==> src/rtl/fetch_stage.sv <==
// Instruction-fetch stage: owns the PC, drives the imem address and fills the IF/ID register.
// Define FETCH_JAL_PREDICT_EN to redirect fetch early on JAL instructions.
module fetch_stage #(
    parameter logic [31:0] RESET_PC   = 32'h0000_0000,
    parameter logic [31:0] NOP_INSTR  = 32'h0000_0013,
    parameter int unsigned IMEM_WORDS = 101
) (
    input  logic        i_clk,
    input  logic        i_rst,
    output logic [31:0] o_imem_addr,
    input  logic [31:0] i_imem_instr,
    input  logic        i_stall,
    input  logic        i_flush,
    input  logic        i_redirect_valid,
    input  logic [31:0] i_redirect_pc,
    output logic [31:0] o_ifid_pc,
    output logic [31:0] o_ifid_pc4,
    output logic [31:0] o_ifid_instr,
    output logic        o_ifid_valid,
    output logic        o_ifid_oob,
    output logic        o_ifid_jal_pred
);

    localparam logic [31:0] IMEM_LIMIT_C = 32'(IMEM_WORDS);

    logic [31:0] pc_r;
    logic [31:0] pc_next_s;
    logic [31:0] pc_plus4_s;
    logic [31:0] jal_target_s;
    logic        in_range_s;
    logic        jal_hit_s;

    logic [31:0] ifid_pc_r;
    logic [31:0] ifid_pc4_r;
    logic [31:0] ifid_instr_r;
    logic        ifid_valid_r;
    logic        ifid_oob_r;
    logic        ifid_jal_pred_r;

    assign pc_plus4_s = pc_r + 32'd4;
    assign in_range_s = ({2'b00, pc_r[31:2]} < IMEM_LIMIT_C);

`ifdef FETCH_JAL_PREDICT_EN
    localparam logic [6:0] OPC_JAL_C = 7'b1101111;

    // J-type immediate, sign-extended to 32 bits
    function automatic logic [31:0] jal_offset(input logic [31:0] instr);
        return {{11{instr[31]}}, instr[31], instr[19:12], instr[20], instr[30:21], 1'b0};
    endfunction

    assign jal_hit_s    = in_range_s && (i_imem_instr[6:0] == OPC_JAL_C);
    assign jal_target_s = pc_r + jal_offset(i_imem_instr);
`else
    assign jal_hit_s    = 1'b0;
    assign jal_target_s = pc_plus4_s;
`endif

    // Next-PC selection: redirect beats stall beats JAL prediction beats sequential
    always_comb begin
        pc_next_s = pc_plus4_s;
        if (i_redirect_valid) begin
            pc_next_s = {i_redirect_pc[31:2], 2'b00};
        end else if (i_stall) begin
            pc_next_s = pc_r;
        end else if (jal_hit_s) begin
            pc_next_s = jal_target_s;
        end else begin
            pc_next_s = pc_plus4_s;
        end
    end

    // Program counter register
    always_ff @(posedge i_clk) begin
        if (i_rst) begin
            pc_r <= RESET_PC;
        end else begin
            pc_r <= pc_next_s;
        end
    end

    // IF/ID pipeline register: bubble on flush/redirect, hold on stall, else capture
    always_ff @(posedge i_clk) begin
        if (i_rst) begin
            ifid_pc_r       <= 32'h0000_0000;
            ifid_pc4_r      <= 32'h0000_0004;
            ifid_instr_r    <= NOP_INSTR;
            ifid_valid_r    <= 1'b0;
            ifid_oob_r      <= 1'b0;
            ifid_jal_pred_r <= 1'b0;
        end else if (i_flush || i_redirect_valid) begin
            ifid_pc_r       <= pc_r;
            ifid_pc4_r      <= pc_plus4_s;
            ifid_instr_r    <= NOP_INSTR;
            ifid_valid_r    <= 1'b0;
            ifid_oob_r      <= 1'b0;
            ifid_jal_pred_r <= 1'b0;
        end else if (i_stall) begin
            ifid_pc_r       <= ifid_pc_r;
            ifid_pc4_r      <= ifid_pc4_r;
            ifid_instr_r    <= ifid_instr_r;
            ifid_valid_r    <= ifid_valid_r;
            ifid_oob_r      <= ifid_oob_r;
            ifid_jal_pred_r <= ifid_jal_pred_r;
        end else begin
            ifid_pc_r       <= pc_r;
            ifid_pc4_r      <= pc_plus4_s;
            ifid_instr_r    <= in_range_s ? i_imem_instr : NOP_INSTR;
            ifid_valid_r    <= in_range_s;
            ifid_oob_r      <= ~in_range_s;
            ifid_jal_pred_r <= jal_hit_s;
        end
    end

    assign o_imem_addr     = pc_r;
    assign o_ifid_pc       = ifid_pc_r;
    assign o_ifid_pc4      = ifid_pc4_r;
    assign o_ifid_instr    = ifid_instr_r;
    assign o_ifid_valid    = ifid_valid_r;
    assign o_ifid_oob      = ifid_oob_r;
    assign o_ifid_jal_pred = ifid_jal_pred_r;

endmodule

==> config.mk <==
export PLATFORM = ihp-sg13g2
export DESIGN_NAME = fetch_stage
export DESIGN_NICKNAME = d
export VERILOG_FILES = /design/src/rtl/fetch_stage.sv
export SDC_FILE = /design/constraint.sdc
export NUM_CORES = 1
export LEC_CHECK = 0
export CAP_MARGIN = 20
export CORE_ASPECT_RATIO = 0.75
export CORE_MARGIN = 20
export CORE_UTILIZATION = 30
export CTS_CLUSTER_SIZE = 6
export DETAILED_ROUTE_END_ITERATION = 12
export DONT_BUFFER_PORTS = 1
export GPL_TIMING_DRIVEN = 0
export PLACE_DENSITY_LB_ADDON = 0.05
export SLEW_MARGIN = 20
export SYNTH_ARGS = -nofsm -noshare
export SYNTH_HDL_FRONTEND = slang
export SYNTH_SLANG_ARGS = --single-unit
==> constraint.sdc <==
create_clock -name i_clk -period 1.19 [get_ports i_clk]
set_input_delay 0.238 -clock i_clk [delete_from_list [all_inputs] [get_ports i_clk]]
set_output_delay 0.238 -clock i_clk [all_outputs]
set_load 0.1 [all_outputs]
==> reports/qor.yml, run 1 <==
setup_path:
  worstSetupPathDepth: 9
  slowest_stage: "dfrbpq_2"
  worstPathMaxFanout: 5
  rr_startpoint: "o_imem_addr[5]"
  worst-r2r-cell-count: 9
  critPathArrivalTime_ns: 1.88
  end_kind: "register"
  crit_chain: "buf_8 > nand4_1 > buf_2 > buf_1 > nor4_2 > buf_8 > nand3_1 > a221oi_1 > nor3_2"
  worstPathRequired_ns: 1.42
  r2r_end: "o_imem_addr[17]"
  crit_path_frequent_cell: "buf_8"
  ff2ff_setup_slack_ns: -0.46
  cpPeakStageDelay_ns: 0.33
  worstSetupPathType: "reg2reg"
  critical_path.top_delay_family: "buffers and inverters"
  crit_buf_inv: 4
  crit_path_start_kind: "register"
  startpoint: "o_imem_addr[5]"
drt:
  first_iter_violations: 332
  wl_metal2_um: 18590
  via_per_inst: 5.592
  num_vias: 5844
  drt_pass1_iterations: 4
  route.detailed.drc: 0
  route.metal3.wl_um: 17260
  ant_nets: 0
  dr_wl_metal4_um: 604
  post_drt_wl_per_cell_um: 34.88
  wl_um: 36450
die:
  start_util_pct: 31.25
  die_area_mm2: 0.05540
  die_h_um: 208.9
  chipWidth_um: 265.2
  rows: 43
  coreArea_mm2: 0.03651
  nWellTaps: 0
  ioPinCount: 200
global_route:
  track_usage_pct: 8.485
  grt_start_max_net_pins: 17
  antenna_found_initial: 0
  first_global_vias: 6233
  overflow: 0
  grt_pass1_wl_um: 51430
place:
  post-dp-hpwl_um: 28040
  place_inst: 867
  gp_congestion: 0.5166
  dpl_cell_area_mm2: 0.01319
  io_buffers: 0
run_status:
  failed_checks: "max-fanout violations, negative setup slack"
  outcome: "complete, but fails checks"
clock_network:
  root_buffer: "buf_8"
  cts_buffers: 49
  cts_tree: "done"
  clk_pin_slew_ns: 0.03
  clk_latency_ns: 0.38
  clockBufferDepth: 3
  cts.sinks: 124
  htree_levels: 5
synth:
  synth_largest_area_cell: "dfrbpq_1"
  syn_area_mm2: 0.01141
  synth.top_cell.area_share_pct: 53.24
  synth.most_common_cell: "dfrbpq_1"
  synth_seq_cells: 124
  synth-main-ff-cell: "dfrbpq_1"
  synthCells: 692
  synth_seq_area_share_pct: 53.24
  synth_common_cells: "124 x dfrbpq_1, 101 x nand2_1, 71 x nor2_1, 70 x a21oi_1, 52 x buf_1"
  syn_area_per_cell_um2: 16.49
  yosys-top-cells-area: "dfrbpq_1 53%, nand2_1 6.4%, a21oi_1 5.6%"
  ys_warn_count: 1
  synth_cell_types: 31
pwr:
  combinationalPowerShare_pct: 6.4
  switchingPower_mw: 2.814
  pwr-share-seq_pct: 49.7
  intPower_mw: 10.28
  sw_frac_of_total_pct: 21.48
  power_density_mw_per_mm2: 761.1
  ir_drop_v: 0.008145
  leakage_nw: 1340
  p_clk_share_pct: 44.0
cells_and_area:
  diodes: 0
  stdcell_count: 1045
  fin_nets: 1104
  finish.utilization_pct: 47.13
  areaGrowthSynthToFinish_pct: 50.82
  drive_above_1_share_pct: 21.53
  final_area_mm2: 0.01721
sta:
  fin_ws_ns: -0.4577
  final_hold_viol_count: 0
  fanout_violations: 1
  max_freq_mhz: 606.9
  setup_viol: 91
  relSlewSlack_pct: 80.29
  rsz0062_at_grt: "true"
  finalClockSkew_ns: 0.02064
  slew_viol_final: 0
  fin_crit_ns: 1.648
  period_share_pct: 138.5
  holdWs_ns: 0.02717
  worst_slew_pin_slew_ns: 0.4942
hold_path:
  hold_end: "o_imem_addr[24]"
  min_from: "i_redirect_pc[24]"
  hold_path_class: "in2reg"
  holdPathStages: 2
run:
  maxCapViolCount: 0
## sequential cells by signal, indices dropped and copies added (netlist names)
register and cells:
o_imem_addr 30, o_ifid_instr 32, o_ifid_oob 1, o_ifid_pc4 30
o_ifid_pc 30, o_ifid_valid 1
## cell families (layout without fill, tap and decap cells)
kind of cell	Yosys count	count (layout)	share of synthesized area (%)
other	2	131	0.1272
buffers and inverters	93	317	7.617
AO/OA/AOI/OAI	145	145	12.12
XOR/XNOR	51	51	6.488
multiplexers	2	2	0.3180
AND/OR/NAND/NOR	275	275	20.08
flip-flops	124	124	53.24
## through the flow
| step | setup TNS (ns) | setup slack [ns] | power [mW] |
|---|---|---|---|
| floorplan | -10.09 | -0.2739 | 6.960 |
| global placement | -40.58 | -0.6683 | 7.163 |
| detailed placement | -66.93 | -0.9730 | 7.211 |
| CTS | -34.07 | -0.5056 | 13.14 |
| global route | -39.41 | -0.5451 | 13.48 |
| finish | -32.18 | -0.4577 | 13.10 |
## cell type report
class,count,area (µm²)
clock inverter,4,21.77
fill,2147,19300
tie,131,950.7
timing repair buffer,163,2444
multi-input combinational,473,4795
clock buffer,57,1562
inverter,10,54.43
buffer,83,1248
sequential,124,6133
## repair_timing
item | CTS | global route
gates resized for setup | 100 | 31
setup endpoints to repair | 94 | 97
pin swaps | 66 | 47
setup buffers | 47 | 20
hold endpoints to repair | 49 | 5
hold buffers | 49 | 5
cloned | 0 | 0
## layer usage
layer	share of wire, %	vias up	track usage (%)
Metal5	0	-	0
Metal4	1.7	0	0.1302
Metal3	47	95	14.89
Metal2	51	2749	19.29
Metal1	-	3000	-
## cell usage in the layout (no fill, tap or decap), types with 2 or more instances in the layout
cell type      count
nor2b_2            4
nor2_1            61
dfrbpq_2          32
and3_1             4
nand2_1           97
a21oi_2            5
tiehi            124
dfrbpq_1          92
inv_1             14
and2_1            11
nor3_2            19
a21oi_1           65
nor4_2            12
tielo              7
buf_1            111
xnor2_1           33
xor2_1            18
buf_8             75
nor3_1            11
and4_1             3
a221oi_1           3
nand4_1           11
o21ai_1           43
dlygate4sd3_1     54
a22oi_1           29
nor2b_1            3
buf_16            32
nor2_2            10
nand3_1           19
buf_2             19
nor4_1             2
mux2_1             2
nand2_2            4
buf_4             11
## power by group through the flow
stage	clock network (mW)	logic (mW)	registers, mW
global placement	0	0.608	6.56
detailed placement	0	0.652	6.56
CTS	5.80	0.822	6.52
global route	6.03	0.920	6.53
finish	5.76	0.836	6.50
floorplan	0	0.469	6.49
## how the worst max path moves through the flow
| stage | slack, ns | end |
|---|---|---|
| after floorplan | -0.27 | o_imem_addr[30] |
| after global placement | -0.67 | o_ifid_pc4[31] |
| after detailed placement | -0.97 | o_ifid_instr[28] |
| after CTS | -0.51 | o_imem_addr[17] |
| after global routing | -0.55 | o_ifid_pc4[22] |
| final | -0.46 | o_imem_addr[17] |
Power figures use the tool's default switching activity.
==> run 2, diff against run 1 <==
--- a/config.mk
+++ b/config.mk
@@ -6,7 +6,6 @@
 export NUM_CORES = 1
 export LEC_CHECK = 0
 export CAP_MARGIN = 20
-export CORE_ASPECT_RATIO = 0.75
 export CORE_MARGIN = 20
 export CORE_UTILIZATION = 30
 export CTS_CLUSTER_SIZE = 6
==> reports/qor.yml, run 2 (synthesized netlist as in run 1, its figures left out) <==
cells_and_area:
  largest_register_ffs: 32  # unchanged
  diodes: 0  # unchanged
  fin_nets: 1082  # -2.0%
  most-common-layout-cells: "124 x tiehi, 100 x buf_1, 94 x nand2_1, 94 x dfrbpq_1, 68 x buf_8"
  final_common_cell: "tiehi"
  multiInputGateArea_mm2: 0.004835  # +0.83%
  fill_cells: 2193  # +2.1%
  stdcell_count: 1022  # -2.2%
  areaGrowthSynthToFinish_pct: 48.32
  seq_area_mm2: 0.006129  # about the same
  drive_above_1_share_pct: 22.02  # +0.48 points
clock_network:
  clk_pin_slew_ns: 0.02  # about the same
  cts.sinks: 124  # unchanged
  clk_latency_ns: 0.37  # about the same
  root_buffer: "buf_8"
  clockBufferDepth: 3  # unchanged
  cts_tree: "done"
  cts_buffers: 49  # unchanged
  htree_levels: 5  # unchanged
setup_path:
  cpPeakStageDelay_ns: 0.34  # about the same
  crit_path_start_kind: "register"
  worstSetupPathType: "reg2reg"
  critPathArrivalTime_ns: 1.85  # -0.03 ns
  critical_path.top_delay_family: "simple AND/OR/NAND/NOR gates"
  worstPathRequired_ns: 1.39  # -0.03 ns
  slowest_stage: "dfrbpq_2"
  crit_path_frequent_cell: "buf_8"
  end_kind: "register"
  crit_chain: "buf_8 > nand4_1 > or4_2 > buf_8 > nor2_2 > a221oi_1 > nor3_1"
  worstPathMaxFanout: 7  # +2
  crit_buf_inv: 2  # -2
place:
  post-dp-hpwl_um: 27880  # -0.58%
  gp_congestion: 0.5445  # +5.4%
  io_buffers: 0  # unchanged
  place_inst: 867  # unchanged
hold_path:
  hold_path_class: "in2reg"
pwr:
  power_density_mw_per_mm2: 770.8  # +1.3%
  total_power_mw: 13.05  # -0.39%
  ir_drop_v: 0.01335  # +64%
  leakage_nw: 1364  # +1.8%
global_route:
  overflow: 0  # unchanged
  grt_start_max_net_pins: 17  # unchanged
  grt_pass1_wl_um: 50670  # -1.5%
  antenna_found_initial: 0  # unchanged
  first_global_vias: 6114  # -1.9%
  track_usage_pct: 8.435  # -0.050 points
sta:
  rsz0062_at_grt: "true"
  slew_viol_final: 0  # unchanged
  max_freq_mhz: 606.2  # -0.11%
  final_hold_viol_count: 0  # unchanged
  period_share_pct: 138.6  # +0.15 points
  worst_slew_pin_slew_ns: 0.5014  # +0.007193 ns
  fin_crit_ns: 1.650  # +0.001765 ns
  fin_ws_ns: -0.4595  # -0.001765 ns
  setup_viol: 88  # -3.3%
  holdWs_ns: 0.02366  # -0.003508 ns
  finalClockSkew_ns: 0.01172  # -0.008920 ns
  fanout_violations: 1  # unchanged
  relSlewSlack_pct: 80.00  # -0.29 points
drt:
  drt_pass1_iterations: 4  # unchanged
  route.detailed.drc: 0  # unchanged
  wl_um: 35550  # -2.5%
  ant_nets: 0  # unchanged
  first_iter_violations: 265  # -20%
  post_drt_wl_per_cell_um: 34.78  # -0.27%
  num_vias: 5805  # -0.67%
  via_per_inst: 5.680  # +1.6%
run:
  maxCapViolCount: 0  # unchanged
die:
  die_area_mm2: 0.05524  # -0.30%
  chipWidth_um: 235.0  # -11%
  ioPinCount: 200  # unchanged
  rows: 50  # +16%
  die_h_um: 235.0  # +13%
  start_util_pct: 31.06  # -0.19 points
  nWellTaps: 0  # unchanged
  coreArea_mm2: 0.03674  # +0.63%
run_status:
  outcome: "complete, but fails checks"
  failed_checks: "max-fanout violations, negative setup slack"
run 2: changes by cell type in the layout (fill, tap and decap cells not counted), sizes merged:
cell and delta:
buf -20, dlygate4sd3 -3
run 2: metal layers:
metal	GRT usage, %	routed length [µm]	vias up
Metal1	-	-	2956
Metal2	20.04	18120	2754
Metal3	14.28	16860	93
Metal4	0	556	2
Metal5	0	9	-
run 2: final timing paths:
kind                                         from              end  slack [ns]  cells after the start
worst min-delay path            i_redirect_pc[18]  o_imem_addr[18]        0.02                      2
worst min register to register    o_imem_addr[15]   o_ifid_pc4[15]        0.50                      2
worst max register to register    o_imem_addr[14]  o_imem_addr[17]       -0.46                      7
worst max-delay path              o_imem_addr[14]  o_imem_addr[17]       -0.46                      7
run 2: power by group:
group | switching [mW] | total [mW] | internal (mW)
combinational | 0.459 | 0.817 | 0.358
sequential | 0.658 | 6.50 | 5.84
clock | 1.67 | 5.73 | 4.05
run 2: final cells by class:
class	instances	share of cell area, %
Sequential cell	124	36.21
Multi-Input combinational cell	473	28.57
Timing Repair Buffer	143	12.93
Clock buffer	56	9.187
Buffer	81	7.022
Tie cell	131	5.618
Inverter	10	0.3323
Clock inverter	4	0.1286
run 2: stage by stage:
step	area, µm²	util (%)	TNS, ns	setup WS, ns
3_5_place_dp	13190	35.89	-65.19	-0.9666
5_1_grt	16920	46.06	-37.18	-0.5207
2_1_floorplan	12850	-	-10.09	-0.2739
6_report	16920	46.06	-29.32	-0.4595
3_3_place_gp	12850	34.98	-38.87	-0.6628
4_1_cts	16610	45.20	-30.20	-0.4411
run 2: what timing repair did:
action / in CTS / in global routing
hold endpoints to repair: 51 / 0
setup buffers: 42 / 8
resized for setup: 87 / 48
hold buffers: 51 / 0
endpoints found under the setup margin: 94 / 101
pin swaps: 55 / 50
==> run 3, diff against run 2 <==
--- a/config.mk
+++ b/config.mk
@@ -12,7 +12,7 @@
 export DETAILED_ROUTE_END_ITERATION = 12
 export DONT_BUFFER_PORTS = 1
 export GPL_TIMING_DRIVEN = 0
-export PLACE_DENSITY_LB_ADDON = 0.05
+export PLACE_DENSITY = 0.57
 export SLEW_MARGIN = 20
 export SYNTH_ARGS = -nofsm -noshare
 export SYNTH_HDL_FRONTEND = slang
==> reports/qor.yml, run 3 (synthesized netlist as in run 1, its figures left out) <==
place:
  gp_congestion: 0.5423  # -0.40%
  io_buffers: 0  # unchanged
  post-dp-hpwl_um: 26990  # -3.2%
  place_inst: 867  # unchanged
setup_path:
  rr_startpoint: "o_imem_addr[10]"
  critPathArrivalTime_ns: 1.87  # +0.02 ns
  ff2ff_setup_slack_ns: -0.43  # +0.03 ns
  worst-r2r-cell-count: 10  # +3
  worstPathRequired_ns: 1.43  # +0.04 ns
  end_kind: "register"
  crit_path_start_kind: "register"
  worstPathMaxFanout: 8  # +1
  worstSetupPathType: "reg2reg"
  r2r_end: "o_imem_addr[30]"
die:
  nWellTaps: 0  # unchanged
  die_h_um: 235.0  # unchanged
  ioPinCount: 200  # unchanged
  start_util_pct: 31.06  # unchanged
  coreArea_mm2: 0.03674  # unchanged
  die_area_mm2: 0.05524  # unchanged
  rows: 50  # unchanged
  chipWidth_um: 235.0  # unchanged
global_route:
  antenna_found_initial: 0  # unchanged
  track_usage_pct: 8.344  # -0.091 points
  grt_start_max_net_pins: 17  # unchanged
  first_global_vias: 5985  # -2.1%
  overflow: 0  # unchanged
  grt_pass1_wl_um: 49710  # -1.9%
drt:
  wl_metal2_um: 18070  # -0.29%
  first_iter_violations: 268  # +1.1%
  drt_pass1_iterations: 5  # +1
  route.detailed.drc: 0  # unchanged
  num_vias: 5926  # +2.1%
  via_per_inst: 5.628  # -0.92%
  dr.max_layer_used: "Metal5"
  post_drt_wl_per_cell_um: 33.83  # -2.7%
  dr_wl_metal4_um: 1127  # +100%
  route.metal3.wl_um: 16420  # -2.6%
  wl_um: 35620  # +0.21%
  ant_nets: 0  # unchanged
clock_network:
  clockBufferDepth: 3  # unchanged
  clk_pin_slew_ns: 0.02  # about the same
  root_buffer: "buf_8"
  cts.sinks: 124  # unchanged
  cts_buffers: 49  # unchanged
  htree_levels: 5  # unchanged
  cts_tree: "done"
  clk_latency_ns: 0.37  # about the same
cells_and_area:
  stdcell_count: 1053  # +3.0%
  areaGrowthSynthToFinish_pct: 49.34
  largest_register_ffs: 32  # unchanged
  fin_nets: 1112  # +2.8%
  most-common-layout-cells: "124 x tiehi, 123 x buf_1, 94 x nand2_1, 94 x dfrbpq_1, 75 x buf_8"
  finish.utilization_pct: 46.38  # +0.32 points
  final_common_cell: "tiehi"
  diodes: 0  # unchanged
  drive_above_1_share_pct: 21.84  # -0.17 points
sta:
  relSlewSlack_pct: 79.94  # about the same
  setup_viol: 90  # +2.3%
  final_hold_viol_count: 0  # unchanged
  fin_ws_ns: -0.4325  # +0.02704 ns
  rsz0062_at_grt: "true"
  slew_viol_final: 0  # unchanged
  worst_slew_pin_slew_ns: 0.5030  # +0.001598 ns
  fin_crit_ns: 1.622  # -0.02704 ns
  finalClockSkew_ns: 0.004451  # -0.007272 ns
  period_share_pct: 136.3  # -2.3 points
  fanout_violations: 1  # unchanged
  max_freq_mhz: 616.3  # +1.7%
run_status:
  outcome: "complete, but fails checks"
  failed_checks: "max-fanout violations, negative setup slack"
run:
  maxCapViolCount: 0  # unchanged
hold_path:
  min_from: "i_imem_instr[24]"
  hold_end: "o_ifid_instr[24]"
  holdPathStages: 2  # unchanged
  hold_path_class: "in2reg"
pwr:
  p_clk_share_pct: 43.9  # about the same
  switchingPower_mw: 2.800  # +0.43%
  intPower_mw: 10.28  # +0.25%
  power_density_mw_per_mm2: 767.8  # -0.40%
  combinationalPowerShare_pct: 6.4  # about the same
  ir_drop_v: 0.01466  # +9.8%
  sw_frac_of_total_pct: 21.40  # +0.031 points
  leakage_nw: 1366  # +0.16%
  pwr-share-seq_pct: 49.7  # about the same
run 3: power groups by stage:
stage | clock [mW] | combinational, mW | sequential [mW]
floorplan | 0 | 0.469 | 6.49
global placement | 0 | 0.594 | 6.56
detailed placement | 0 | 0.638 | 6.56
CTS | 5.79 | 0.792 | 6.52
global route | 6.03 | 0.914 | 6.53
finish | 5.74 | 0.838 | 6.51
run 3: final cells by class:
cell class | instances | area, µm²
plain buffers | 79 | 1141
tie cells | 131 | 950.7
clock buffers | 57 | 1562
inverters | 10 | 54.43
clock inverters | 4 | 21.77
multi-input cells | 473 | 4819
fillers | 2143 | 19700
repair buffers | 175 | 2362
flip-flops and latches | 124 | 6129
run 3: critical path: stages, from the launching register on:
cell	delay, ns
dfrbpq_2	0.34
buf_8	0.14
nand3_1	0.11
buf_8	0.12
or4_2	0.25
buf_8	0.10
buf_16	0.08
buf_16	0.08
nor3_2	0.09
xnor2_1	0.11
a21oi_1	0.07
run 3: metal layers:
metal	global-route usage, %	vias up
Metal1	-	3022
Metal2	19.66	2754
Metal4	0.3657	4
Metal3	13.97	146
Metal5	0	-
run 3: worst max path at each step:
stage	start	end	slack [ns]
floorplan	o_imem_addr[6]	o_imem_addr[30]	-0.27
global placement	o_imem_addr[6]	o_ifid_pc4[31]	-0.66
detailed placement	i_stall	o_ifid_pc4[26]	-0.90
CTS	o_imem_addr[2]	o_imem_addr[30]	-0.43
global route	o_imem_addr[10]	o_ifid_instr[28]	-0.52
finish	o_imem_addr[10]	o_imem_addr[30]	-0.43
run 3: timing repair:
item,4_1_cts,5_1_grt
hold buffers,48,3
endpoints found under the hold margin,48,3
setup buffers,51,33
resized for setup,84,64
gates cloned,0,0
pin swaps,60,53
setup endpoints to repair,98,98
run 3: through the flow:
| stage | area, µm² | setup TNS, ns | worst slack, ns | hold slack [ns] | power, mW |
|---|---|---|---|---|---|
| floorplan | 12850 | -10.09 | -0.2739 | 0.3480 | 6.960 |
| global placement | 12850 | -36.69 | -0.6642 | 0.3520 | 7.154 |
| detailed placement | 13190 | -64.73 | -0.8963 | 0.3540 | 7.200 |
| CTS | 16520 | -29.52 | -0.4289 | 0.0002056 | 13.10 |
| global route | 17040 | -36.59 | -0.5176 | 0.004105 | 13.47 |
| finish | 17040 | -29.89 | -0.4325 | 0.02410 | 13.08 |
